This run uses the ASAP7 PDK with modified .lib files. The gates' delay, capacitance and power values were changed, so the results differ from those of the original ASAP7. The other PDK files (.lef, .gds, wire RC) are unchanged.

**src/rtl/operand_loader.sv**
```systemverilog
// Push-button driven operand/operation capture for the ALU: synchronised button edges latch
// the switch value into per-slot registers, and a valid/ack handshake hands the full set over.
module operand_loader #(
   parameter int NB_DATA    = 8,
   parameter int NB_OP      = 6,
   parameter int N_OPERANDS = 2,
   parameter int NB_SYNC    = 2
) (
   input  logic                          i_clock,
   input  logic                          i_reset,
   input  logic [N_OPERANDS:0]           i_buttons,
   input  logic [NB_DATA-1:0]            i_switches,
   input  logic                          i_ack,
   output logic [N_OPERANDS*NB_DATA-1:0] o_operands,
   output logic [NB_OP-1:0]              o_operation,
   output logic [N_OPERANDS:0]           o_loaded_mask,
   output logic                          o_valid
);
   localparam int N_SLOTS = N_OPERANDS + 1;

   logic [N_SLOTS-1:0] sync_reg [NB_SYNC];
   logic [N_SLOTS-1:0] prev_reg;
   logic [N_SLOTS-1:0] press;
   logic [N_SLOTS-1:0] mask_reg, mask_next;
   logic               valid_reg, valid_next;
   logic               consume;
   logic [NB_OP-1:0]   operation_reg;

   genvar gi;

   always_ff @(posedge i_clock or posedge i_reset) begin
      if (i_reset) begin
         for (int i = 0; i < NB_SYNC; i++) sync_reg[i] <= '0;
         prev_reg <= '0;
      end else begin
         sync_reg[0] <= i_buttons;
         for (int i = 1; i < NB_SYNC; i++) sync_reg[i] <= sync_reg[i-1];
         prev_reg <= sync_reg[NB_SYNC-1];
      end
   end

   // One pulse per press: a held button stays high in both the last sync stage and prev.
   assign press = sync_reg[NB_SYNC-1] & ~prev_reg;

   // An ack only counts while a complete set is on offer; any press in that same cycle
   // starts the next set rather than being lost.
   always_comb begin
      consume    = valid_reg & i_ack;
      mask_next  = mask_reg | press;
      valid_next = &mask_reg;
      if (consume) begin
         mask_next  = press;
         valid_next = 1'b0;
      end
   end

   always_ff @(posedge i_clock or posedge i_reset) begin
      if (i_reset) begin
         mask_reg      <= '0;
         valid_reg     <= 1'b0;
         operation_reg <= '0;
      end else begin
         mask_reg  <= mask_next;
         valid_reg <= valid_next;
         if (press[N_OPERANDS]) operation_reg <= i_switches[NB_OP-1:0];
      end
   end

   for (gi = 0; gi < N_OPERANDS; gi++) begin : g_operand
      logic [NB_DATA-1:0] operand_reg;

      always_ff @(posedge i_clock or posedge i_reset) begin
         if (i_reset)        operand_reg <= '0;
         else if (press[gi]) operand_reg <= i_switches;
      end

      assign o_operands[gi*NB_DATA +: NB_DATA] = operand_reg;
   end

   assign o_operation   = operation_reg;
   assign o_loaded_mask = mask_reg;
   assign o_valid       = valid_reg;

endmodule

```
**config.mk**
```make
export PLATFORM = asap7
export DESIGN_NAME = operand_loader
export DESIGN_NICKNAME = d
export VERILOG_FILES = /design/src/rtl/operand_loader.sv
export SDC_FILE = /design/constraint.sdc
export NUM_CORES = 1
export LEC_CHECK = 0
export BUFFER_PORTS_ARGS = -buffer_cell BUFx4_ASAP7_75t_R
export CAP_MARGIN = 10
export CORE_MARGIN = 3
export CORE_UTILIZATION = 53
export CORNER = TC
export DETAILED_ROUTE_END_ITERATION = 6
export GPL_TIMING_DRIVEN = 1
export PLACE_DENSITY = 0.84
export RECOVER_POWER = 25
export SYNTH_ARGS = -nofsm -noshare
export SYNTH_HDL_FRONTEND = slang
export SYNTH_SLANG_ARGS = --single-unit
export TC_NLDM_LIB_FILES = /design/modified/asap7sc7p5t_AO_RVT_TT_nldm_211120.lib /design/modified/asap7sc7p5t_INVBUF_RVT_TT_nldm_220122.lib /design/modified/asap7sc7p5t_OA_RVT_TT_nldm_211120.lib /design/modified/asap7sc7p5t_SIMPLE_RVT_TT_nldm_211120.lib /design/modified/asap7sc7p5t_SEQ_RVT_TT_nldm_220123.lib
```
**constraint.sdc**
```tcl
# times in ps, capacitances in fF
create_clock -name i_clock -period 280 [get_ports i_clock]
set_input_delay 14 -clock i_clock [delete_from_list [all_inputs] [get_ports i_clock]]
set_output_delay 14 -clock i_clock [all_outputs]
set_load 1 [all_outputs]
```
**asap7_excerpts/config.mk**
```make
# From asap7/config.mk (excerpt)
# A value set with ?= is a default, which the design's own settings replace.
export DONT_USE_CELLS          = *x1p*_ASAP7* *xp*_ASAP7*
export DONT_USE_CELLS          += SDF* ICG*
export MIN_ROUTING_LAYER       ?= M2
export MIN_CLK_ROUTING_LAYER   ?= M4
export MAX_ROUTING_LAYER       ?= M7
```
**asap7_excerpts/tech.lef**
```lef
# From asap7/lef/asap7_tech_1x_201209.lef (excerpt)
LAYER M2
  TYPE ROUTING ;
  DIRECTION HORIZONTAL ;
  WIDTH 0.018 ;
  PITCH 0.045 0.036 ;
END M2
LAYER M3
  TYPE ROUTING ;
  DIRECTION VERTICAL ;
  PITCH 0.036 ;
  WIDTH 0.018 ;
END M3
LAYER M4
  TYPE ROUTING ;
  DIRECTION HORIZONTAL ;
  PITCH 0.048 ;
  WIDTH 0.024 ;
END M4
LAYER M5
  TYPE ROUTING ;
  DIRECTION VERTICAL ;
  PITCH 0.048 ;
  WIDTH 0.024 ;
END M5
LAYER M6
  TYPE ROUTING ;
  DIRECTION HORIZONTAL ;
  PITCH 0.064 ;
  WIDTH 0.032 ;
END M6
LAYER M7
  TYPE ROUTING ;
  DIRECTION VERTICAL ;
  PITCH 0.064 ;
  WIDTH 0.032 ;
  TYPE ROUTING ;
  DIRECTION VERTICAL ;
END M7
# From asap7/lef/asap7sc7p5t_28_R_1x_220121a.lef (excerpt)
SITE asap7sc7p5t
  CLASS CORE ;
  SIZE 0.054 BY 0.270 ;
END asap7sc7p5t
```
**asap7_excerpts/setRC.tcl**
```tcl
# From asap7/setRC.tcl (excerpt)
# Resistance in kohm and capacitance in fF, per um of wire. Final timing uses extracted values instead.
set_layer_rc -layer M2 -resistance 4.62311E-02 -capacitance 1.84542E-01
set_layer_rc -layer M3 -resistance 3.63251E-02 -capacitance 1.53955E-01
set_layer_rc -layer M4 -resistance 2.03083E-02 -capacitance 1.89434E-01
set_layer_rc -layer M5 -resistance 1.93005E-02 -capacitance 1.71593E-01
set_layer_rc -layer M6 -resistance 1.18619E-02 -capacitance 1.76146E-01
set_layer_rc -layer M7 -resistance 1.25311E-02 -capacitance 1.47030E-01
set_wire_rc -signal -resistance 3.23151E-02 -capacitance 1.73323E-01
set_wire_rc -clock -resistance 5.13971E-02 -capacitance 1.44549E-01
```
**asap7_excerpts/modified/cells.lib**
```liberty
/* Modified .lib (not the original ASAP7 values) */
/* Excerpt of the modified library that the flow read. Cells: for some kinds of gate, the type with
   the most total area after synthesis (run 1). Some cells of the worst setup path after synthesis
   (run 1) are included. Some of that path's arcs have their delay table, with only the index points
   near the path's slews and loads. Further tables are examples, with their first few index points
   only. Units and nominal conditions, the same in each file, are given once. Everything else is
   left out. */
/* /design/modified/asap7sc7p5t_AO_RVT_TT_nldm_211120.lib (modified) */
library (asap7sc7p5t_AO_RVT_TT_nldm_211120) {
  delay_model : table_lookup;
  capacitive_load_unit (1,ff);
  leakage_power_unit : "1pW";
  time_unit : "1ps";
  voltage_unit : "1V";
  nom_voltage : 0.7;
  lu_table_template (delay_template_7x7_x1) {
    variable_1 : input_net_transition;
    variable_2 : total_output_net_capacitance;
  }
  cell (AO21x1_ASAP7_75t_R) {
    area : 0.08748;
    leakage_power () {
      value : 171.08;
    }
    pin (Y) {
      direction : output;
      function : "(A1 * A2) + (B)";
      max_capacitance : 46.08;
      timing () {
        related_pin : "A1";
        timing_sense : positive_unate;
        timing_type : combinational;
        cell_rise (delay_template_7x7_x1) {
          index_1 ("5, 10, 20");
          index_2 ("0.72, 1.44, 2.88");
          values ( \
            "19.0162, 22.7486, 29.5307", \
            "20.2798, 24.0104, 30.7863", \
            "22.6008, 26.3353, 33.125" \
          );
        }
      }
    }
    pin (A1) {
      direction : input;
      capacitance : 0.572706;
    }
    pin (A2) {
      direction : input;
      capacitance : 0.587121;
    }
    pin (B) {
      direction : input;
      capacitance : 0.587859;
    }
  }
}
/* /design/modified/asap7sc7p5t_INVBUF_RVT_TT_nldm_220122.lib (modified) */
library (asap7sc7p5t_INVBUF_RVT_TT_nldm_211120) {
  lu_table_template (delay_template_7x7_x1) {
    variable_1 : input_net_transition;
    variable_2 : total_output_net_capacitance;
  }
  cell (BUFx6f_ASAP7_75t_R) {
    area : 0.1458;
    leakage_power () {
      value : 634.372;
    }
    pin (Y) {
      direction : output;
      function : "A";
      max_capacitance : 184.32;
      timing () {
        related_pin : "A";
        timing_sense : positive_unate;
        timing_type : combinational;
        cell_fall (delay_template_7x7_x1) {
          index_1 ("20, 40");
          index_2 ("2.88, 5.76, 11.52, 23.04");
          values ( \
            "34.8671, 38.5054, 44.6846, 55.6816", \
            "44.7289, 48.5478, 54.9416, 66.0289" \
          );
        }
      }
    }
    pin (A) {
      direction : input;
      capacitance : 1.10664;
    }
  }
  cell (INVx1_ASAP7_75t_R) {
    area : 0.04374;
    leakage_power () {
      value : 70.0876;
    }
    pin (Y) {
      direction : output;
      function : "!A";
      max_capacitance : 46.08;
    }
    pin (A) {
      direction : input;
      capacitance : 0.725316;
    }
  }
  cell (INVx8_ASAP7_75t_R) {
    area : 0.1458;
    pin (Y) {
      direction : output;
      function : "!A";
      max_capacitance : 368.64;
      timing () {
        related_pin : "A";
        timing_sense : negative_unate;
        timing_type : combinational;
        cell_rise (delay_template_7x7_x1) {
          index_1 ("20, 40");
          index_2 ("5.76, 11.52");
          values ( \
            "17.7637, 23.773", \
            "23.8097, 31.8855" \
          );
        }
      }
    }
    pin (A) {
      direction : input;
      capacitance : 5.39437;
    }
  }
}
/* /design/modified/asap7sc7p5t_OA_RVT_TT_nldm_211120.lib (modified) */
library (asap7sc7p5t_OA_RVT_TT_nldm_211120) {
  lu_table_template (delay_template_7x7_x1) {
    variable_1 : input_net_transition;
    variable_2 : total_output_net_capacitance;
  }
  power_lut_template (power_template_7x7_x1) {
    variable_1 : input_transition_time;
    variable_2 : total_output_net_capacitance;
  }
  cell (OA21x2_ASAP7_75t_R) {
    area : 0.10206;
    leakage_power () {
      value : 197.382;
    }
    pin (Y) {
      direction : output;
      function : "(A1 * B) + (A2 * B)";
      max_capacitance : 92.16;
      timing () {
        related_pin : "A2";
        timing_sense : positive_unate;
        timing_type : combinational;
        cell_rise (delay_template_7x7_x1) {
          index_1 ("20, 40");
          index_2 ("1.44, 2.88");
          values ( \
            "26.3356, 30.2283", \
            "31.9808, 35.9269" \
          );
        }
      }
      internal_power () {
        related_pin : "B";
        when : "(!A1 * A2)";
        rise_power (power_template_7x7_x1) {
          index_1 ("5, 10, 20");
          index_2 ("1.44, 2.88, 5.76");
          values ( \
            "0.332966, 0.349056, 0.365382", \
            "0.325868, 0.341473, 0.358215", \
            "0.317846, 0.32507, 0.343254" \
          );
        }
      }
    }
    pin (A1) {
      direction : input;
      capacitance : 0.449294;
    }
    pin (A2) {
      direction : input;
      capacitance : 0.473762;
    }
    pin (B) {
      direction : input;
      capacitance : 0.46385;
    }
  }
}
/* /design/modified/asap7sc7p5t_SIMPLE_RVT_TT_nldm_211120.lib (modified) */
library (asap7sc7p5t_SIMPLE_RVT_TT_nldm_211120) {
  lu_table_template (delay_template_7x7_x1) {
    variable_1 : input_net_transition;
    variable_2 : total_output_net_capacitance;
  }
  power_lut_template (power_template_7x7_x1) {
    variable_1 : input_transition_time;
    variable_2 : total_output_net_capacitance;
  }
  cell (AND2x4_ASAP7_75t_R) {
    area : 0.1458;
    leakage_power () {
      value : 335.522;
    }
    pin (Y) {
      direction : output;
      function : "(A * B)";
      max_capacitance : 184.32;
      timing () {
        related_pin : "A";
        timing_sense : positive_unate;
        timing_type : combinational;
        cell_rise (delay_template_7x7_x1) {
          index_1 ("10, 20");
          index_2 ("2.88, 5.76");
          values ( \
            "35.4767, 41.777", \
            "39.4443, 45.7198" \
          );
        }
      }
    }
    pin (A) {
      direction : input;
      capacitance : 1.00236;
    }
    pin (B) {
      direction : input;
      capacitance : 0.966689;
    }
  }
  cell (NOR3x1_ASAP7_75t_R) {
    area : 0.16038;
    leakage_power () {
      value : 108.676;
    }
    pin (Y) {
      direction : output;
      function : "(!A * !B * !C)";
      max_capacitance : 46.08;
      timing () {
        related_pin : "A";
        timing_sense : negative_unate;
        timing_type : combinational;
        cell_rise (delay_template_7x7_x1) {
          index_1 ("5, 10");
          index_2 ("0.72, 1.44, 2.88");
          values ( \
            "14.5697, 19.3202, 28.548", \
            "16.7111, 21.5933, 30.7525" \
          );
        }
      }
    }
    pin (A) {
      direction : input;
      capacitance : 1.22373;
    }
    pin (B) {
      direction : input;
      capacitance : 1.18874;
    }
    pin (C) {
      direction : input;
      capacitance : 1.14874;
    }
  }
  cell (OR3x1_ASAP7_75t_R) {
    area : 0.08748;
    leakage_power () {
      value : 102.738;
    }
    pin (Y) {
      direction : output;
      function : "(A) + (B) + (C)";
      max_capacitance : 46.08;
      timing () {
        related_pin : "A";
        timing_sense : positive_unate;
        timing_type : combinational;
        cell_rise (delay_template_7x7_x1) {
          index_1 ("5, 10, 20");
          index_2 ("0.72, 1.44, 2.88");
          values ( \
            "15.4335, 18.9834, 25.7296", \
            "17.3773, 20.9205, 27.6774", \
            "20.7123, 24.2641, 31.0284" \
          );
        }
      }
      internal_power () {
        related_pin : "C";
        rise_power (power_template_7x7_x1) {
          index_1 ("5, 10");
          index_2 ("0.72, 1.44");
          values ( \
            "0.156489, 0.163037", \
            "0.15072, 0.157145" \
          );
        }
      }
    }
    pin (A) {
      direction : input;
      capacitance : 0.621084;
    }
    pin (B) {
      direction : input;
      capacitance : 0.580715;
    }
    pin (C) {
      direction : input;
      capacitance : 0.581015;
    }
  }
  cell (TIEHIx1_ASAP7_75t_R) {
    area : 0.04374;
    leakage_power () {
      value : 0.89437;
    }
    pin (H) {
      direction : output;
      function : "1";
    }
  }
}
/* /design/modified/asap7sc7p5t_SEQ_RVT_TT_nldm_220123.lib (modified) */
library (asap7sc7p5t_SEQ_RVT_TT_nldm_220123) {
  lu_table_template (delay_template_7x7) {
    variable_1 : input_net_transition;
    variable_2 : total_output_net_capacitance;
  }
  power_lut_template (passive_power_template_7x1) {
    variable_1 : input_transition_time;
  }
  cell (DFFASRHQNx1_ASAP7_75t_R) {
    area : 0.37908;
    leakage_power () {
      value : 288.555;
    }
    pin (QN) {
      direction : output;
      function : "IQN";
      max_capacitance : 46.08;
      timing () {
        related_pin : "CLK";
        timing_sense : non_unate;
        timing_type : rising_edge;
        cell_fall (delay_template_7x7) {
          index_1 ("5, 10");
          index_2 ("0.72, 1.44, 2.88");
          values ( \
            "66.9649, 74.4102, 86.0366", \
            "69.1556, 76.6181, 88.2501" \
          );
        }
      }
    }
    pin (CLK) {
      direction : input;
      capacitance : 0.541592;
      internal_power () {
        when : "(!D * !RESETN * !SETN * !QN)";
        rise_power (passive_power_template_7x1) {
          index_1 ("5, 10");
          values ( \
            "0.355129, 0.351264" \
          );
        }
      }
    }
    pin (D) {
      direction : input;
      capacitance : 0.657164;
    }
    pin (RESETN) {
      direction : input;
      capacitance : 0.865554;
    }
    pin (SETN) {
      direction : input;
      capacitance : 1.26296;
    }
    ff (IQN,IQNN) {
      clear : "!SETN";
      clocked_on : "CLK";
      next_state : "!D";
      preset : "!RESETN";
    }
  }
}
```
The following results are with the modified .lib, not the original.
# [Use of the excerpt's cells after synthesis (run 1)]
[synth_cells_by_type] lib_cell="DFFASRHQNx1" n=35 area_um2=13.268
[synth_cells_by_type] lib_cell="OA21x2" n=22 area_um2=2.245
[synth_cells_by_type] lib_cell="OR3x1" n=22 area_um2=1.925
[synth_cells_by_type] lib_cell="INVx1" n=33 area_um2=1.443
[synth_cells_by_type] lib_cell="AND2x4" n=3 area_um2=0.437
[synth_cells_by_type] lib_cell="BUFx6f" n=3 area_um2=0.437
[synth_cells_by_type] lib_cell="INVx8" n=2 area_um2=0.292
[synth_cells_by_type] lib_cell="NOR3x1" n=1 area_um2=0.160
[synth_cells_by_type] lib_cell="AO21x1" n=1 area_um2=0.087
[synth_cells_by_type] lib_cell="TIEHIx1" n=1 area_um2=0.044
[synth_cells_by_type] lib_cell="other types (4)" n=5 area_um2=0.583
[synth_cells_by_type] lib_cell="all cells" n=128 area_um2=20.922

# [Worst setup path after synthesis (run 1), arc by arc]
# Ideal clock, no wire load.
[synth_path_start] path_kind="register -> register" launch_clk_at_ps=0.0
[synth_path_arcs] lib_cell="DFFASRHQNx1" arc="CLK->QN" edges="rise->fall" input_transition_ps=0.0 fanout=1 output_load_fF=1.11 cell_delay_ps=68.8
[synth_path_arcs] lib_cell="BUFx6f" arc="A->Y" edges="fall->fall" input_transition_ps=31.6 fanout=10 output_load_fF=11.21 cell_delay_ps=50.3
[synth_path_arcs] lib_cell="INVx8" arc="A->Y" edges="fall->rise" input_transition_ps=29.4 fanout=2 output_load_fF=1.66 cell_delay_ps=15.6
[synth_path_arcs] lib_cell="AND2x4" arc="A->Y" edges="rise->rise" input_transition_ps=15.9 fanout=8 output_load_fF=3.78 cell_delay_ps=39.8
[synth_path_arcs] lib_cell="OA21x2" arc="A2->Y" edges="rise->rise" input_transition_ps=24.9 fanout=1 output_load_fF=0.66 cell_delay_ps=25.6
[synth_capture] t_arrival_ps=200.1 t_required_ps=255.7 path_slack_ps=55.6

The following results are with the modified .lib, not the original.
==> impl_metrics.yaml, run 1 <==
floorplanning:
  die_w_um: 12.28
  core_sq_um: 36.89
  ios: 40
  die_y_um: 12.28
  die_area_sq_um: 150.8
  initial_core_util_pct: 56.72
  rows: 22
drt:
  drc_errors: 0
  routed_wl_um: 487
  routedWlPerCell_um: 1.758
  drt_iter0_drc: 61
  ant_nets: 0
  vias: 1515
  drt-vias-per-instance: 5.469
  firstDrtPassIters: 2
cts:
  insertion_delay_ps: 90
  clk_pin_slew_ps: 57
  cts_tree: "done"
  cts-htree-levels: 2
  cts_sinks: 35
  clockBufferDepth: 2
  root_buffer: "BUFx2"
  numCtsBuffers: 5
finish:
  drive_above_1_share_pct: 46.35
  final_nets: 246
  n_antenna_cell: 0
  syn_to_final_growth_pct: 44.32
  layout_common_cells: "DFFASRHQNx1, TIEHIx1, BUFx4"
  fillers: 178
  largest_register_ffs: 16
  seq_area_sq_um: 13.27
  multi_input_area_sq_um: 5.351
synth:
  synth_seq_cells: 35
  netlist_area_sq_um: 20.92
  yosysUniqueCellTypes: 14
  postSynthAreaPerCell_sq_um: 0.1635
  ys_warn_count: 1
  ys_seq_area_share_pct: 63.41
  synthCells: 128
power:
  power_mw: 0.4550
  p_switching_mw: 0.1139
  powerDensity_nw_per_um2: 15070
  clkPwrFrac_pct: 21.7
  p_sw_share_pct: 25.03
  vdd_drop_max_mv: 4.954
  p_leak_nw: 26.39
  power_frac_comb_pct: 30.8
  p_int_mw: 0.3411
  pwr-share-seq_pct: 47.4
sta:
  fmax_ghz: 3.709
  final.setup_skew_ps: 8.419
  fin_crit_ps: 269.6
  setup_viol: 0
  fin_crit_sh_pct: 96.29
  tightestPinTransition_ps: 505.3
  maxSlewHeadroom_pct: -57.90
  hold_violations: 0
  layout_setup_ws_ps: 10.39
  drv_slew: 36
place:
  dp_slack_ps: 27.01
  port_buffers: 39
  hpwl_um: 377.3
  place_congestion: 0.4976
setup_path:
  r2r_start: "sync_reg[0]"
  r2r-end: "g_operand[0].operand_reg[5]"
  reg2regPathDepth: 3
  start_kind: "flop"
  end_kind: "output port"
  critical_path.max_fanout: 2
  rrSetupSlack_ps: 17
  crit_required_ps: 266
  worstPathArrival_ps: 256
  setup.worst_path.class: "flop to output port"
outcome:
  status: "complete, but fails checks"
  violations: "max-slew violations"
global_routing:
  grtUsageTotal_pct: 3.868
  grt_pass1_vias: 1445
  grt_max_degree: 36
  grt_pass1_wl_um: 729
  overflow: 0
hold_path:
  hold_start: "i_ack"
  hold_path_class: "primary input to flop"
  hold_end: "o_loaded_mask[2]"
  hold_depth: 4
run:
  drv_cap: 0
final cells by class:
class | instances | area share (%)
multi-input cells | 53 | 17.72
flip-flops and latches | 35 | 43.94
clock buffers | 8 | 2.463
tie cells | 35 | 5.070
well taps | 44 | 4.249
inverters | 36 | 6.277
repair buffers | 66 | 20.28
metrics by stage:
stage	setup TNS, ps	instances	instance area [sq um]	util, %	hold WS, ps
CTS	0	275	29.89	81.03	4.297
detailed placement	0	245	27.51	74.59	39.17
global placement	0	245	27.51	74.59	39.12
global route	-2.613	277	30.20	81.86	0.7549
floorplan	0	162	22.41	-	0.7187
finish	0	277	30.20	81.86	6.618
cells in the mapped netlist, drive strengths merged:
| cell | instances | area (sq um) |
|---|---|---|
| OAI21 | 1 | 0.1166 |
| OAI22 | 2 | 0.2916 |
| DFFASRHQN | 35 | 13.27 |
| BUF | 3 | 0.4374 |
| OR3 | 22 | 1.925 |
| OA21 | 22 | 2.245 |
| AO21 | 1 | 0.08748 |
| NOR3 | 1 | 0.1604 |
| AND2 | 4 | 0.5249 |
| TIEHI | 1 | 0.04374 |
| INV | 36 | 1.823 |
layer usage:
layer | track usage [%] | routed length (um)
M2 | 6.515 | 140
M3 | 7.859 | 245
M4 | 2.881 | 72
M5 | 1.747 | 28
M6 | 0 | 0
M7 | 0 | 0
critical path: stages, from the launching register on:
cell and delay (ps):
DFFASRHQNx1 96, INVx1 23, BUFx4 47
timing repair:
item,CTS,global route
hold buffers,20,0
setup buffers,2,2
endpoints found under the hold margin,64,0
resized for setup,0,10
endpoints found under the setup margin,2,9
power groups by stage:
stage          logic (mW)  clock network, mW  registers, mW
2_1_floorplan      0.0760                  0          0.220
3_3_place_gp        0.123                  0          0.222
4_1_cts             0.137             0.0991          0.214
3_5_place_dp        0.124                  0          0.223
5_1_grt             0.148              0.103          0.217
6_report            0.140             0.0988          0.216
worst max-delay path by stage:
stage | start | end | slack, ps | depth (start not counted)
floorplan | sync_reg[0] | g_operand[0].operand_reg[0] | 56 | 4
global placement | sync_reg[0] | g_operand[0].operand_reg[0] | 33 | 3
detailed placement | sync_reg[0] | g_operand[0].operand_reg[5] | 27 | 3
CTS | o_valid | o_valid | 1 | 2
global route | g_operand[0].operand_reg[4] | o_operands[4] | -1 | 2
finish | o_loaded_mask[2] | o_loaded_mask[2] | 10 | 2
cell families after synthesis:
kind of cell	share of synthesized area [%]
buffers and inverters	10.80
flip-flops	63.41
other	0.2091
AND/OR/NAND/NOR	12.47
AO/OA/AOI/OAI	13.10
No activity file was read; power rests on OpenSTA's default activity.
==> run 2, diff against run 1 <==
--- a/config.mk
+++ b/config.mk
@@ -8,12 +8,14 @@
 export BUFFER_PORTS_ARGS = -buffer_cell BUFx4_ASAP7_75t_R
 export CAP_MARGIN = 10
 export CORE_MARGIN = 3
-export CORE_UTILIZATION = 53
+export CORE_UTILIZATION = 48
 export CORNER = TC
 export DETAILED_ROUTE_END_ITERATION = 6
 export GPL_TIMING_DRIVEN = 1
-export PLACE_DENSITY = 0.84
+export PLACE_DENSITY = 0.8
 export RECOVER_POWER = 25
+export REMOVE_ABC_BUFFERS = 1
+export SLEW_MARGIN = 40
 export SYNTH_ARGS = -nofsm -noshare
 export SYNTH_HDL_FRONTEND = slang
 export SYNTH_SLANG_ARGS = --single-unit
==> constraint.sdc (replaced) <==
# times in ps, capacitances in fF
create_clock -name i_clock -period 220 [get_ports i_clock]
set_input_delay 11 -clock i_clock [delete_from_list [all_inputs] [get_ports i_clock]]
set_output_delay 11 -clock i_clock [all_outputs]
set_load 1 [all_outputs]
The following results are with the modified .lib, not the original.
==> run 2 against run 1 <==
Global-route usage increased by 0.38 points. Sequential share of layout area shrank 5.4 points. Register-to-register slack worse by 50 ps. The run ends with negative setup slack unresolved. Routed wire length grew 19%. Cell area up 14%. Critical path type unchanged. Die area up 5.3%. Worst hold slack gained 0.29 ps. Cell count grew 12%. Core utilization up 2.9 points. Combinational power up 67%. Non-clock buffer count rose by 31.
==> impl_metrics.yaml, run 2 (same netlist as run 1, synthesis figures left out) <==
floorplanning:
  core_sq_um: 40.58
  die_area_sq_um: 158.8
  die_y_um: 12.60
  ios: 40
  initial_core_util_pct: 51.56
  rows: 23
  die_w_um: 12.60
sta:
  fin_crit_ps: 269.7
  tightestPinTransition_ps: 277.8
  fmax_ghz: 3.708
  final.setup_skew_ps: 8.519
  layout_setup_ws_ps: -49.72
  rsz0062_at_grt: "true"
  fin_crit_sh_pct: 122.6
  drv_slew: 0
  hold_violations: 0
  maxSlewHeadroom_pct: 13.19
  setup_viol: 50
global_routing:
  grtUsageTotal_pct: 4.245
  grt_max_degree: 36
  grt_pass1_wl_um: 863
  grt_pass1_vias: 1630
  overflow: 0
drt:
  drt_iter0_drc: 43
  wl_m2_um: 183
  firstDrtPassIters: 2
  drt-vias-per-instance: 5.375
  routedWlPerCell_um: 1.877
  routed_wl_um: 580
  vias: 1661
  ant_nets: 0
  wl_m3_um: 302
  top_layer_used: "M5"
  routed-wl-m4_um: 76
  drc_errors: 0
cts:
  cts_sinks: 35
  root_buffer: "BUFx2"
  clockBufferDepth: 2
  numCtsBuffers: 5
  insertion_delay_ps: 90
  clk_pin_slew_ps: 60
  cts-htree-levels: 2
  cts_tree: "done"
place:
  port_buffers: 39
  dp_slack_ps: -26.08
  hpwl_um: 380.8
  place_congestion: 0.5141
hold_path:
  hold_end: "g_operand[1].operand_reg[6]"
  hold_path_class: "primary input to flop"
  hold_start: "i_switches[6]"
  hold_depth: 4
setup_path:
  start_kind: "flop"
  rrSetupSlack_ps: -33
  setup.worst_path.class: "flop to output port"
  critical_path.max_fanout: 3
  critPathSlowestCell: "DFFASRHQNx1"
  crit_required_ps: 209
  cp_num_buf_inv: 2
  cp_top_family: "flip-flops"
  r2r_start: "sync_reg[0]"
  worstSetupStartpoint: "o_loaded_mask[0]"
  end_kind: "output port"
  path_cells: "INVx1, BUFx4f"
  reg2regPathDepth: 3
  worstPathArrival_ps: 259
  slowest_delay_ps: 101
  r2r-end: "g_operand[0].operand_reg[0]"
finish:
  fillers: 165
  n_antenna_cell: 0
  seq_area_sq_um: 13.27
  multi_input_area_sq_um: 5.409
  layout_common_cells: "DFFASRHQNx1, TIEHIx1, BUFx3"
  drive_above_1_share_pct: 60.46
  final_nets: 277
  largest_register_ffs: 16
  syn_to_final_growth_pct: 64.39
power:
  p_leak_nw: 35.94
  powerDensity_nw_per_um2: 17990
  vdd_drop_max_mv: 6.761
  power_mw: 0.6186
run:
  drv_cap: 0
outcome:
  status: "complete, but fails checks"
  violations: "negative setup slack"
==> run 2: worst max-delay path by stage <==
stage,cells past startpoint,end,slack (ps)
floorplan,3,g_operand[0].operand_reg[0],-30
global placement,3,g_operand[0].operand_reg[3],-23
detailed placement,3,g_operand[1].operand_reg[2],-26
CTS,2,o_loaded_mask[0],-58
global route,2,o_loaded_mask[0],-64
finish,2,o_loaded_mask[0],-50
==> run 2: routing by layer <==
metal | vias up | global-route usage [%]
M1 | 628 | -
M2 | 894 | 7.702
M3 | 118 | 9.021
M4 | 21 | 2.868
M5 | 0 | 1.022
M6 | 0 | 0
M7 | - | 0
==> run 2: power by group <==
group	internal, mW	total (mW)	switching (mW)
clock	0.0408	0.107	0.0661
sequential	0.259	0.277	0.0185
combinational	0.159	0.234	0.0754
total	0.459	0.619	0.160
==> run 2: area by class of cell <==
type	instances	area share (%)
inverters	36	6.401
tie cells	35	4.451
well taps	46	3.900
repair buffers	97	29.29
multi-input cells	53	15.73
clock inverters	1	0.1696
clock buffers	6	1.484
flip-flops and latches	35	38.58
==> run 2: tightest hold or removal path: stages <==
cell	delay, ps
BUFx2	25
BUFx4	44
OR3x1	34
OA21x2	18
==> run 2: timing repair <==
| item | in CTS | in global routing |
|---|---|---|
| cloned | 1 | 0 |
| gates resized for setup | 79 | 2 |
| hold buffers | 20 | 1 |
| pin swaps | 1 | 1 |
| setup buffers | 17 | 11 |
| setup endpoints to repair | 50 | 53 |
| hold endpoints to repair | 64 | 1 |
==> run 2: through the flow <==
| step | cell area, sq um | cells | utilization, % | TNS (ps) | hold slack [ps] |
|---|---|---|---|---|---|
| after floorplan | 21.97 | 159 | - | -528.0 | -2.281 |
| after global placement | 28.15 | 253 | 69.39 | -368.0 | 36.13 |
| after detailed placement | 28.15 | 253 | 69.39 | -403.6 | 36.20 |
| after CTS | 33.42 | 298 | 82.36 | -1362 | 2.379 |
| after global routing | 34.39 | 309 | 84.76 | -1805 | 1.094 |
| final | 34.39 | 309 | 84.76 | -1333 | 6.912 |
